[config.mk]
export PLATFORM = asap7
export DESIGN_NAME = ahb_periph_bridge
export DESIGN_NICKNAME = d
export VERILOG_FILES = /design/src/rtl/ahb_periph_bridge.sv
export SDC_FILE = /design/constraint.sdc
export NUM_CORES = 1
export LEC_CHECK = 0
export BUFFER_PORTS_ARGS = -buffer_cell BUFx2_ASAP7_75t_R
export CAP_MARGIN = 20
export CORE_MARGIN = 1
export CORE_UTILIZATION = 49
export CORNER = TC
export CTS_BUF_LIST = BUFx8_ASAP7_75t_R
export DETAILED_ROUTE_END_ITERATION = 12
export PLACE_DENSITY = 0.84
export SETUP_SLACK_MARGIN = 10.0
export SLEW_MARGIN = 0
export SYNTH_ARGS = -nofsm -noshare
export SYNTH_HDL_FRONTEND = slang
export SYNTH_SLANG_ARGS = --single-unit
[constraint.sdc]
# times in ps, capacitances in fF
create_clock -name clk -period 310 [get_ports clk]
set_input_delay 46.5 -clock clk [delete_from_list [all_inputs] [get_ports clk]]
set_output_delay 46.5 -clock clk [all_outputs]
set_load 1 [all_outputs]
[src/rtl/ahb_periph_bridge.sv]
// ---------------------------------------------------------------------------
// ahb_periph_bridge
//
// AHB-Lite slave front-end for a simple register peripheral. It turns the
// pipelined AHB address/data phases into single-cycle peripheral strobes
// (p_rd_en / p_wr_en). It also inserts wait states, rejects non-word or
// misaligned transfers, and drives the two-cycle AHB ERROR response.
//
// Optional feature (macro BRIDGE_RD_TIMEOUT_EN):
//   When the macro is defined, a read that stalls on p_ready=0 for
//   WAIT_TIMEOUT cycles is abandoned with an ERROR response. hrdata keeps
//   its previous value in that case.
//   When the macro is undefined, a read waits for p_ready indefinitely.
//
// Parameters
//   DATA_WIDTH    data bus width, both sides
//   ADDR_WIDTH    address width, both sides
//   WAIT_TIMEOUT  read stall limit (only with BRIDGE_RD_TIMEOUT_EN)
//
// Ports
//   clk        in   clock
//   rst        in   asynchronous reset, active low
//   hsel       in   slave select
//   haddr      in   AHB address
//   htrans     in   transfer type (htrans[1]=1 : NONSEQ/SEQ)
//   hwrite     in   1 = write
//   hsize      in   transfer size, only word (3'b010) is legal
//   hwdata     in   write data (data phase)
//   hready     in   bus-wide ready
//   hreadyout  out  slave ready
//   hresp      out  0 = OKAY, 1 = ERROR
//   hrdata     out  registered read data
//   p_rd_en    out  peripheral read strobe
//   p_wr_en    out  peripheral write strobe
//   p_addr     out  registered transfer address
//   p_wr_data  out  write data while p_wr_en=1, else 0
//   p_rd_data  in   peripheral read data (combinational)
//   p_ready    in   peripheral read data valid
//   p_error    in   peripheral write error, valid the cycle after a write
// ---------------------------------------------------------------------------
module ahb_periph_bridge #(
  parameter int DATA_WIDTH   = 32,
  parameter int ADDR_WIDTH   = 32,
  parameter int WAIT_TIMEOUT = 16
) (
  input  logic                  clk,
  input  logic                  rst,
  input  logic                  hsel,
  input  logic [ADDR_WIDTH-1:0] haddr,
  input  logic [1:0]            htrans,
  input  logic                  hwrite,
  input  logic [2:0]            hsize,
  input  logic [DATA_WIDTH-1:0] hwdata,
  input  logic                  hready,
  output logic                  hreadyout,
  output logic                  hresp,
  output logic [DATA_WIDTH-1:0] hrdata,
  output logic                  p_rd_en,
  output logic                  p_wr_en,
  output logic [ADDR_WIDTH-1:0] p_addr,
  output logic [DATA_WIDTH-1:0] p_wr_data,
  input  logic [DATA_WIDTH-1:0] p_rd_data,
  input  logic                  p_ready,
  input  logic                  p_error
);

  typedef enum logic [2:0] {
    S_IDLE,
    S_RD,
    S_RD_DONE,
    S_WR,
    S_WR_CHK,
    S_ERR1,
    S_ERR2
  } state_t;

  state_t                state_q, state_d;
  logic [DATA_WIDTH-1:0] hrdata_q, hrdata_d;
  logic [ADDR_WIDTH-1:0] p_addr_q;
  logic                  dir_q;

  logic   accept;
  logic   legal;
  logic   load;
  logic   ready_c;
  logic   resp_c;
  logic   rd_en_c;
  logic   wr_en_c;
  state_t next_xfer;

`ifdef BRIDGE_RD_TIMEOUT_EN
  localparam int CNT_W = $clog2(WAIT_TIMEOUT + 1);
  logic [CNT_W-1:0] cnt_q, cnt_d;
  logic             timeout;

  // The stall that would bring the count to WAIT_TIMEOUT is the last one.
  assign timeout = (cnt_q == CNT_W'(WAIT_TIMEOUT - 1));
`else
  localparam int unused_wait_timeout = WAIT_TIMEOUT;
`endif

  assign accept = hsel & hready & htrans[1];
  assign legal  = (hsize == 3'b010) && (haddr[1:0] == 2'b00);

  // Destination of an address phase seen while this slave is ready.
  always_comb begin
    next_xfer = S_IDLE;
    if (accept) begin
      if (!legal)      next_xfer = S_ERR1;
      else if (hwrite) next_xfer = S_WR;
      else             next_xfer = S_RD;
    end
  end

  always_comb begin
    state_d  = state_q;
    hrdata_d = hrdata_q;
    ready_c  = 1'b1;
    resp_c   = 1'b0;
    rd_en_c  = 1'b0;
    wr_en_c  = 1'b0;
    unique case (state_q)
      S_IDLE: begin
        state_d = next_xfer;
      end
      S_RD: begin
        rd_en_c = 1'b1;
        ready_c = 1'b0;
        if (p_ready) begin
          hrdata_d = p_rd_data;
          state_d  = S_RD_DONE;
        end
`ifdef BRIDGE_RD_TIMEOUT_EN
        else if (timeout) begin
          state_d = S_ERR1;
        end
`endif
      end
      S_RD_DONE: begin
        state_d = next_xfer;
      end
      S_WR: begin
        wr_en_c = 1'b1;
        ready_c = 1'b0;
        state_d = S_WR_CHK;
      end
      S_WR_CHK: begin
        // A flagged write turns this cycle into the first ERROR cycle.
        if (p_error) begin
          ready_c = 1'b0;
          resp_c  = 1'b1;
          state_d = S_ERR2;
        end else begin
          state_d = next_xfer;
        end
      end
      S_ERR1: begin
        ready_c = 1'b0;
        resp_c  = 1'b1;
        state_d = S_ERR2;
      end
      S_ERR2: begin
        resp_c  = 1'b1;
        state_d = next_xfer;
      end
      default: begin
        state_d = S_IDLE;
      end
    endcase
  end

  // A new address phase is only taken while this slave reports ready.
  assign load = accept & ready_c;

`ifdef BRIDGE_RD_TIMEOUT_EN
  always_comb begin
    cnt_d = cnt_q;
    if ((state_d == S_RD) && (state_q != S_RD)) begin
      cnt_d = '0;
    end else if ((state_q == S_RD) && !p_ready) begin
      cnt_d = cnt_q + CNT_W'(1);
    end
  end

  always_ff @(posedge clk or negedge rst) begin
    if (!rst) cnt_q <= '0;
    else      cnt_q <= cnt_d;
  end
`endif

  always_ff @(posedge clk or negedge rst) begin
    if (!rst) begin
      state_q  <= S_IDLE;
      hrdata_q <= '0;
      p_addr_q <= '0;
      dir_q    <= 1'b0;
    end else begin
      state_q  <= state_d;
      hrdata_q <= hrdata_d;
      if (load) begin
        p_addr_q <= haddr;
        dir_q    <= hwrite;
      end
    end
  end

  // Qualifying with the captured direction keeps the two strobes exclusive.
  assign p_rd_en   = rd_en_c & ~dir_q;
  assign p_wr_en   = wr_en_c & dir_q;
  assign p_wr_data = p_wr_en ? hwdata : '0;
  assign hreadyout = ready_c;
  assign hresp     = resp_c;
  assign hrdata    = hrdata_q;
  assign p_addr    = p_addr_q;

endmodule

# Yosys cells after proc, flatten, opt, wreduce, memory -nomap -nowiden
# Index checks and enable logic that the tools add are counted.
# word_totals
latch_bits	0
reg_bits	68
mem_bits_ro	0
inputBits	108
n_memories	0
output_inout_bits	100
ramBits	0
word_cells	38
# op_classes
n_reduce_logical	7
muxes	13
n_addsub	0
n_eq_ne	8
mul	0
shift	0
order_cmp	0
n_div	0
bitwise_logic	6
# ops
operator	count
$mux 32	1
$pmux 3 s5	1
$mux 3	4
$eq 3x2->1 const B	3
$eq 3x3->1 const B	3
$reduce_or 3->1	2
$and 1x1->1	5
$mux 1	4
$pmux 1 s2	2
$eq 3x1->1 const B	1
$logic_not 3->1	1
$logic_not 2->1	1
$mux 2	1
$ne 2x2->1 const B	1
$reduce_and 2->1	1
$reduce_or 2->1	1
$logic_and 1x1->1	1
$not 1->1	1

# Depth between registers and ports, before layout
# Gate-level depths: netlist of run 1.
# depth
ltp_word	6
ltp_mapped	6
mapped_depth_nobuf	4

# Worst setup path before layout of run 1
# OpenSTA, ideal clock, no wires.
# synth_path
kind	flip-flop to output port
start	register state_q[1]
end	output port p_wr_data[22]
path_buffers	1
arrival_ps	198.4
stages_incl_launch_ff	5
required_ps	263.5
path_slack_ps	65.1
cell_sequence	DFFASRHQNx1 > NOR2x1 > AND3x1 > BUFx2 > AND2x2
# synth_via
elab_chain_cells	4
# synth_lines
item	line	rtl
start, declared	77	state_t state_q, state_d;
start signal, assigned	198	state_q <= state_d;
$eq 3x2->1	122	unique case (state_q)
$mux 1	122	
$and 1x1->1	209	assign p_wr_en = wr_en_c & dir_q;
net p_wr_en	59	output logic p_wr_en,
$mux 32	210	assign p_wr_data = p_wr_en ? hwdata : '0;
end, declared	61	output logic [DATA_WIDTH-1:0] p_wr_data,
# The timed path passes the listed nets, and every way through them passes these cells.

# Worst setup path in the final report of run 1
# layout_path
start	register state_q[2]
end	output port p_wr_data[12]
# layout_via
elab_chain_cells	4
# layout_lines
item	line
$eq 3x2->1	122
$mux 1	122
$and 1x1->1	209
$mux 32	210
# No other way between the ends.

==> impl_metrics.yaml, run 1 <==
timing:
  worst_pin_slew_ps: 144
  drv_slew: 0
  tns_ps: 0
  max_slew_margin_pct: 55.1
  finalHoldViolations: 0
  period_needed_ps: 294
  rsz0062_at_grt: "true"
  min_period_over_period_pct: 95.0
  fmax_ghz: 3.40
  clock_skew_ps: 2.20
  setup-violations-final: 0
synth:
  async_flop_share_pct: 100
  synth_top_area_cell: "DFFASRHQNx1"
  synthFlopType: "DFFASRHQNx1"
  synth-seq-cells: 68
  synth_cell_types: 25
  synth-seq-area-share_pct: 48.4
  syn_inst: 350
  syn_area_um2: 53.3
  yosysTopAreaCellShare_pct: 48.4
  synth_common_cells: "71 x INVx1, 68 x DFFASRHQNx1, 36 x NOR2x1"
  yosysMostFrequentCell: "INVx1"
  avgSynthCellArea_um2: 0.152
  synth_warnings: 1
  synth_area_leaders: "DFFASRHQNx1 48%, AO211x2 14%, OA21x2 6.5%"
power_and_ir_drop:
  p_leak_nw: 56.5
  finalPower_mw: 1.07
  ir_worst_vdd_v: 0.00702
  p_per_area_nw_per_um2: 14200
finish:
  stdcell_count: 706
  fin_nets: 734
  n_antenna_cell: 0
  drive_gt1_share_pct: 54.0
  area_growth_pct: 41.0
worst_setup_path:
  rrSetupSlack_ps: 50
  reg2reg_depth: 5
  crit_chain: "AND3x2, BUFx6f, AND2x2, BUFx2"
  cp_max_fo: 17
  critical_path_class: "register to output port"
  r2r_end: "p_addr[20]$_DFFE_PN0P_"
  max_stage_delay_ps: 81
  slowest_stage: "DFFASRHQNx1"
  crit_path_end_kind: "output port"
  crit_arrival_ps: 248
  cp-start-kind: "register"
  cp.required_ps: 264
  r2r-start: "state_q[1]$_DFFE_PN0P_"
cts:
  clockRootBuffer: "BUFx8"
  cts.sinks: 68
  clock_latency_ps: 52
  cts_buffer_depth: 2
  cts_buffers: 9
  cts_tree: "done"
  htree_levels: 3
  clk_pin_slew_ps: 14
floorplanning:
  io_pins: 208
  core_um2: 106
  rows: 38
  die_x_um: 12.4
  die_y_um: 12.4
  die-area_um2: 154
  initial_core_util_pct: 50.1
routing:
  wl_per_cell_um: 1.74
  routed_via_density: 5.83
  drtIter0Drc: 83
  route.detailed.drc: 0
  vias: 4118
  postRouteAntennaNets: 0
  drt-total-wl_mm: 1.23
  first_pass_iters: 3
grt:
  grt_pass1_wl_mm: 1.91
  grt_start_max_net_pins: 69
  grt_pass1_vias: 4130
  grtUsageTotal_pct: 9.71
  overflow: 0
placed_design:
  gp_congestion: 0.567
  port_buffers: 206
  dp_hpwl_um: 989
  dp.cells: 688
worst_hold_path:
  hold_path.startpoint: "p_ready"
  hp-class: "input pin to register"
  min_path_cells: 2
  hold_end: "state_q[0]$_DFFE_PN0P_"
outcome:
  status: "finished, final reports clean"
job:
  cap_violations: 0
## metrics by stage
stage                     setup WS, ps  cell area (um^2)  utilization (%)  hold slack, ps
after floorplan                   65.1              56.2                -            25.3
after global placement            36.1              72.7             68.3            63.2
after detailed placement          31.3              72.7             68.3            64.0
after CTS                         12.8              74.9             70.4            6.74
after global routing              9.86              75.1             70.6            6.07
final                             15.6              75.1             70.6            8.84
## sequential cells by signal, summed over array words and instances (netlist names)
signal / count
dir_q: 1
hrdata: 32
p_addr: 32
state_q: 3
## routing by layer
metal  up-vias  share of wire, %  GRT usage [%]  routed length [um]
M6           0                 0              0                   0
M7           -                 0              0                   0
M3         317                43           17.5                 521
M4         127                16           5.32                 196
M1        1590                 -              -                   -
M5           0               9.2           5.61                 113
M2        2084                32           20.1                 394
## worst max-delay path by stage
stage / cells past startpoint / slack (ps) / from / endpoint
2_1_floorplan: 4 / 65 / state_q[1]$_DFFE_PN0P_ / p_wr_data[22]
3_3_place_gp: 5 / 36 / state_q[1]$_DFFE_PN0P_ / p_wr_data[12]
3_5_place_dp: 5 / 31 / state_q[1]$_DFFE_PN0P_ / p_wr_data[12]
4_1_cts: 4 / 13 / state_q[2]$_DFFE_PN0P_ / p_wr_data[12]
5_1_grt: 4 / 10 / state_q[2]$_DFFE_PN0P_ / p_wr_data[12]
6_report: 4 / 16 / state_q[2]$_DFFE_PN0P_ / p_wr_data[12]
## layout by cell type (no fill, tap or decap)
cell           n
AND2x2        32
AND3x1         2
AND3x2         1
AND4x1         2
AO211x2       33
AO21x1        32
AO21x2         1
AO32x1         1
AOI21x1        2
BUFx2        206
BUFx3          6
BUFx6f        10
BUFx8         10
DFFASRHQNx1   68
INVx1         74
INVx2          2
INVx3          2
NAND2x1        1
NAND3x2        1
NOR2x1        36
OA211x2        1
OA21x2        34
OAI21x1        1
OAI22x1        1
OR2x2          1
OR3x1          2
TIEHIx1       68
## cell type report
cell class,instances,area [um^2]
fill,537,31.3
sequential,68,25.8
multi-input combinational,184,21.9
timing repair buffer,222,17.0
inverter,73,3.24
tie,68,2.97
tap,76,2.22
clock buffer,10,1.75
clock inverter,5,0.262
## kinds of logic (layout without fill, tap and decap cells)
group | count (synthesis) | after routing | synth area share [%]
AO/OA/AOI/OAI | 106 | 106 | 27.8
buffers and inverters | 97 | 310 | 10.5
flip-flops | 68 | 68 | 48.4
other | 1 | 68 | 0.0821
AND/OR/NAND/NOR | 78 | 78 | 13.2
## worst max-delay path, delay by kind of cell (launching register included)
kind | cells | cell delay [ps]
buffers and inverters | 2 | 45
flip-flops | 1 | 81
AND/OR/NAND/NOR | 2 | 67
## report_power, final
| group | switching (mW) | internal [mW] | total (mW) |
|---|---|---|---|
| clock | 0.0878 | 0.113 | 0.200 |
| sequential | 0.0577 | 0.389 | 0.447 |
| combinational | 0.185 | 0.233 | 0.418 |
## repair_timing
item,CTS,global route
hold buffers,0,0
endpoints found under the setup margin,34,32
pin swaps,0,1
cloned,0,1
resized for setup,4,4
setup buffers,2,0
No activity file was read; power rests on OpenSTA's default activity.
==> run 2, diff against run 1 <==
==> constraint.sdc (replaced) <==
# times in ps, capacitances in fF
create_clock -name clk -period 320 [get_ports clk]
set_input_delay 48 -clock clk [delete_from_list [all_inputs] [get_ports clk]]
set_output_delay 48 -clock clk [all_outputs]
set_load 1 [all_outputs]
==> impl_metrics.yaml, run 2 (synthesized netlist as in run 1, its figures left out) <==
power_and_ir_drop:
  p_leak_nw: 60.4
  finalPower_mw: 1.04
  p_per_area_nw_per_um2: 13600
  ir_worst_vdd_v: 0.00702
finish:
  layout_commonest_cell: "BUFx2"
  fillers: 514
  drive_gt1_share_pct: 54.0
  n_antenna_cell: 0
  final_core_util_pct: 71.9
  area_growth_pct: 43.6
  stdcell_count: 708
  layout_common_cells: "196 x BUFx2, 75 x INVx1, 68 x DFFASRHQNx1, 68 x TIEHIx1, 36 x NOR2x1"
  fin_area_um2: 76.5
  fin_nets: 735
routing:
  wl_per_cell_um: 1.77
  drtIter0Drc: 93
  m3_length_um: 546
  routed_via_density: 5.89
  m2Wirelength_um: 421
  route.detailed.drc: 0
  m4_length_um: 181
  drt-total-wl_mm: 1.26
  postRouteAntennaNets: 0
  first_pass_iters: 2
  vias: 4173
floorplanning:
  rows: 38
  die_y_um: 12.4
  initial_core_util_pct: 50.1
  die-area_um2: 154
  core_um2: 106
  die_x_um: 12.4
  io_pins: 208
outcome:
  status: "finished, final reports clean"
timing:
  fmax_ghz: 3.24
  period_needed_ps: 309
  finalHoldViolations: 0
  max_slew_margin_pct: 47.5
  worst_pin_slew_ps: 168
  rsz0062_at_grt: "true"
  hold_ws_ps: 9.37
  drv_slew: 0
  tns_ps: 0
  setup_ws_ps: 11.3
  setup-violations-final: 0
  min_period_over_period_pct: 96.5
  clock_skew_ps: 2.50
worst_setup_path:
  slowest_stage: "DFFASRHQNx1"
  cp_num_cells: 5
  critical_path_class: "register to output port"
  cp_max_fo: 8
  crit_chain: "NOR2x1, AND3x4, BUFx6f, AND2x2, BUFx2"
  cp-start-kind: "register"
  cp.required_ps: 272
  critPathBufInv: 2
  reg2reg_depth: 5
  crit_arrival_ps: 261
  crit_path_end_kind: "output port"
  max_stage_delay_ps: 80
  crit_family: "simple AND/OR/NAND/NOR gates"
cts:
  cts_buffer_depth: 2
  clk_pin_slew_ps: 14
  cts_tree: "done"
  htree_levels: 3
  cts.sinks: 68
  clockRootBuffer: "BUFx8"
  cts_buffers: 9
  hold_buffers: 0
  clock_latency_ps: 52
placed_design:
  dp_slack_ps: 38.5
  port_buffers: 206
  gp_congestion: 0.560
  dp_hpwl_um: 972
  dp.cells: 684
  place_area_um2: 72.1
grt:
  grt_start_max_net_pins: 65
  grt_pass1_wl_mm: 1.94
  grt_pass1_vias: 4090
  grtUsageTotal_pct: 9.76
  overflow: 0
worst_hold_path:
  min_path_cells: 2
  hp-class: "input pin to register"
job:
  cap_violations: 0
==> run 2: changes by cell type in the layout (fill, tap and decap cells not counted), moves of 9 or more <==
cell	before	now
AND2x2	32	22
BUFx3	6	15
AND2x4	0	10
BUFx2	206	196
==> run 2: path summary, 6_finish.rpt <==
check,startpoint,endpoint,slack [ps]
max in group asynchronous,rst,hrdata[15]$_DFFE_PN0P_,189
setup reg to reg,state_q[2]$_DFFE_PN0P_,p_addr[10]$_DFFE_PN0P_,50
setup / recovery,state_q[1]$_DFFE_PN0P_,p_wr_data[15],11
min in group asynchronous,rst,hrdata[25]$_DFFE_PN0P_,17
hold / removal,p_ready,state_q[0]$_DFFE_PN0P_,9
hold reg to reg,p_addr[22]$_DFFE_PN0P_,p_addr[22]$_DFFE_PN0P_,72
==> run 2: timing repair <==
action	4_1_cts	5_1_grt
gates resized for setup	23	17
gates cloned	3	0
setup buffers	0	5
pin swaps	2	5
endpoints found under the setup margin	33	33
==> run 2: cell type report <==
| class | instances | area, um^2 | share of cell area [%] |
|---|---|---|---|
| Tap cell | 76 | 2.22 | 2.90 |
| Clock inverter | 5 | 0.248 | 0.324 |
| Inverter | 73 | 3.24 | 4.23 |
| Timing Repair Buffer | 223 | 17.5 | 22.9 |
| Tie cell | 68 | 2.97 | 3.89 |
| Multi-Input combinational cell | 184 | 22.6 | 29.5 |
| Clock buffer | 11 | 1.92 | 2.52 |
| Sequential cell | 68 | 25.8 | 33.7 |
==> run 2: metal layers <==
metal  vias to the layer above  global-route usage (%)  share of wire [%]
M1                        1593                       -                  -
M4                         119                    5.08                 14
M2                        2138                    21.1                 34
M3                         323                    17.3                 43
M7                           -                       0                  0
M6                           0                       0                  0
M5                           0                    5.28                8.4
==> run 2: report_power, final <==
part	internal, mW	switching (mW)
Sequential	0.377	0.0561
Combinational	0.225	0.180
Clock	0.119	0.0843
==> run 3, diff against run 2 <==
--- a/config.mk
+++ b/config.mk
@@ -8,11 +8,13 @@
 export BUFFER_PORTS_ARGS = -buffer_cell BUFx2_ASAP7_75t_R
 export CAP_MARGIN = 20
 export CORE_MARGIN = 1
-export CORE_UTILIZATION = 49
+export CORE_UTILIZATION = 44
 export CORNER = TC
 export CTS_BUF_LIST = BUFx8_ASAP7_75t_R
 export DETAILED_ROUTE_END_ITERATION = 12
-export PLACE_DENSITY = 0.84
+export MAX_ROUTING_LAYER = M5
+export PLACE_DENSITY = 0.8
+export REMOVE_ABC_BUFFERS = 1
 export SETUP_SLACK_MARGIN = 10.0
 export SLEW_MARGIN = 0
 export SYNTH_ARGS = -nofsm -noshare
==> constraint.sdc (replaced) <==
# times in ps, capacitances in fF
create_clock -name clk -period 270 [get_ports clk]
set_input_delay 40.5 -clock clk [delete_from_list [all_inputs] [get_ports clk]]
set_output_delay 40.5 -clock clk [all_outputs]
set_load 1 [all_outputs]
==> impl_metrics.yaml, run 3 (synthesized netlist as in run 1, its figures left out) <==
finish:
  area_growth_pct: 59.5
  layout_common_cells: "176 x BUFx2, 71 x INVx1, 68 x DFFASRHQNx1, 68 x TIEHIx1, 41 x BUFx6f"
  layout_commonest_cell: "BUFx2"
  stdcell_count: 755
  fin_nets: 778
  fin_area_um2: 84.9
  fillers: 557
  drive_gt1_share_pct: 59.4
  n_antenna_cell: 0
placed_design:
  dp_slack_ps: 14.1
  place_area_um2: 73.3
  port_buffers: 206
  gp_congestion: 0.665
  dp.cells: 697
  dp_hpwl_mm: 1.03
timing:
  worst_pin_slew_ps: 79.1
  drv_slew: 0
  finalHoldViolations: 0
  fmax_ghz: 3.50
  rsz0062_at_grt: "true"
  setup-violations-final: 37
  tns_ps: -386
  min_period_over_period_pct: 106
  period_needed_ps: 285
  setup_ws_ps: -15.4
  max_slew_margin_pct: 75.3
  clock_skew_ps: 3.09
floorplanning:
  rows: 40
  die-area_um2: 169
  die_x_um: 13.0
  initial_core_util_pct: 45.0
  die_y_um: 13.0
  io_pins: 208
  core_um2: 118
cts:
  cts.sinks: 68
  cts_buffer_depth: 2
  cts_buffers: 9
  clock_latency_ps: 53
  clk_pin_slew_ps: 20
  cts_tree: "done"
  htree_levels: 3
  clockRootBuffer: "BUFx8"
worst_setup_path:
  cp_max_fo: 2
  crit_path_end_kind: "output port"
  cp.required_ps: 230
  rrSetupSlack_ps: -1
  crit_arrival_ps: 245
  critical_path_class: "register to output port"
  cp-start-kind: "register"
job:
  cap_violations: 0
power_and_ir_drop:
  p_leak_nw: 78.2
  ir_worst_vdd_v: 0.0110
  p_per_area_nw_per_um2: 15600
grt:
  grt_pass1_wl_mm: 2.12
  overflow: 0
  grt_pass1_vias: 4405
  grtUsageTotal_pct: 12.8
  grt_start_max_net_pins: 34
routing:
  drt-total-wl_mm: 1.45
  vias: 4487
  wl_per_cell_um: 1.93
  postRouteAntennaNets: 0
  routed_via_density: 5.94
  first_pass_iters: 4
  drtIter0Drc: 53
  route.detailed.drc: 0
outcome:
  status: "finished, violations left"
  violations: "setup timing"
worst_hold_path:
  hp-class: "input pin to register"
run 3: cell types whose count changed in the layout (fill, tap and decap cells not counted), moves of 11 or more:
cell    previous run  this run
BUFx6f            10        41
BUFx3             15        39
BUFx2            196       176
NOR2x1            36        25
NOR2x2             0        11
run 3: final timing paths:
| path | end | depth (start not counted) | from |
|---|---|---|---|
| min reg2reg | p_addr[7]$_DFFE_PN0P_ | 2 | p_addr[7]$_DFFE_PN0P_ |
| min in group asynchronous | hrdata[9]$_DFFE_PN0P_ | 2 | rst |
| min | hrdata[21]$_DFFE_PN0P_ | 2 | p_rd_data[21] |
| max reg2reg | hrdata[2]$_DFFE_PN0P_ | 10 | state_q[0]$_DFFE_PN0P_ |
| max in group asynchronous | p_addr[13]$_DFFE_PN0P_ | 3 | rst |
| max | p_rd_en | 6 | state_q[0]$_DFFE_PN0P_ |
run 3: area by class of cell:
class / count / area (um^2) / area share (%)
multi-input cells: 184 / 23.6 / 27.8
clock buffers: 9 / 1.57 / 1.85
repair buffers: 266 / 24.2 / 28.5
clock inverters: 7 / 1.12 / 1.32
flip-flops and latches: 68 / 25.8 / 30.3
well taps: 80 / 2.33 / 2.75
tie cells: 68 / 2.97 / 3.50
inverters: 73 / 3.27 / 3.84
run 3: metal layers:
layer	GRT usage, %	wire, um	vias to the layer above
M5	5.41	124	0
M1	-	-	1679
M2	21.3	479	2311
M6	-	0	0
M4	3.61	174	140
M3	18.2	677	357
M7	-	0	-
run 3: where the power goes:
| part | internal [mW] | switching (mW) | leakage (nW) | total [mW] |
|---|---|---|---|---|
| Clock | 0.129 | 0.129 | 3.02 | 0.258 |
| Combinational | 0.315 | 0.233 | 63.1 | 0.548 |
| Sequential | 0.446 | 0.0757 | 12.1 | 0.522 |
| Total | 0.890 | 0.438 | 78.2 | 1.33 |
run 3: per-stage QoR:
step	utilization (%)	hold slack, ps	total power [mW]
floorplan	-	19.3	0.791
global placement	61.9	50.7	0.991
detailed placement	61.9	50.9	1.00
CTS	67.2	5.00	1.28
global route	71.7	1.69	1.38
finish	71.7	4.45	1.33
run 3: timing repair:
action                                  CTS  global route
gates resized for setup                  57            82
endpoints found under the setup margin   36            85
hold buffers                              2             0
hold endpoints to repair                 15             0
setup buffers                            15            12
pin swaps                                 5            12
cloned                                    6             7
run 3: worst max-delay path, cell delays in order (launching register included):
cell	delay, ps
DFFASRHQNx1	65
BUFx3	28
BUFx6f	17
BUFx6f	15
OR3x1	33
NOR2x1	13
BUFx3	19
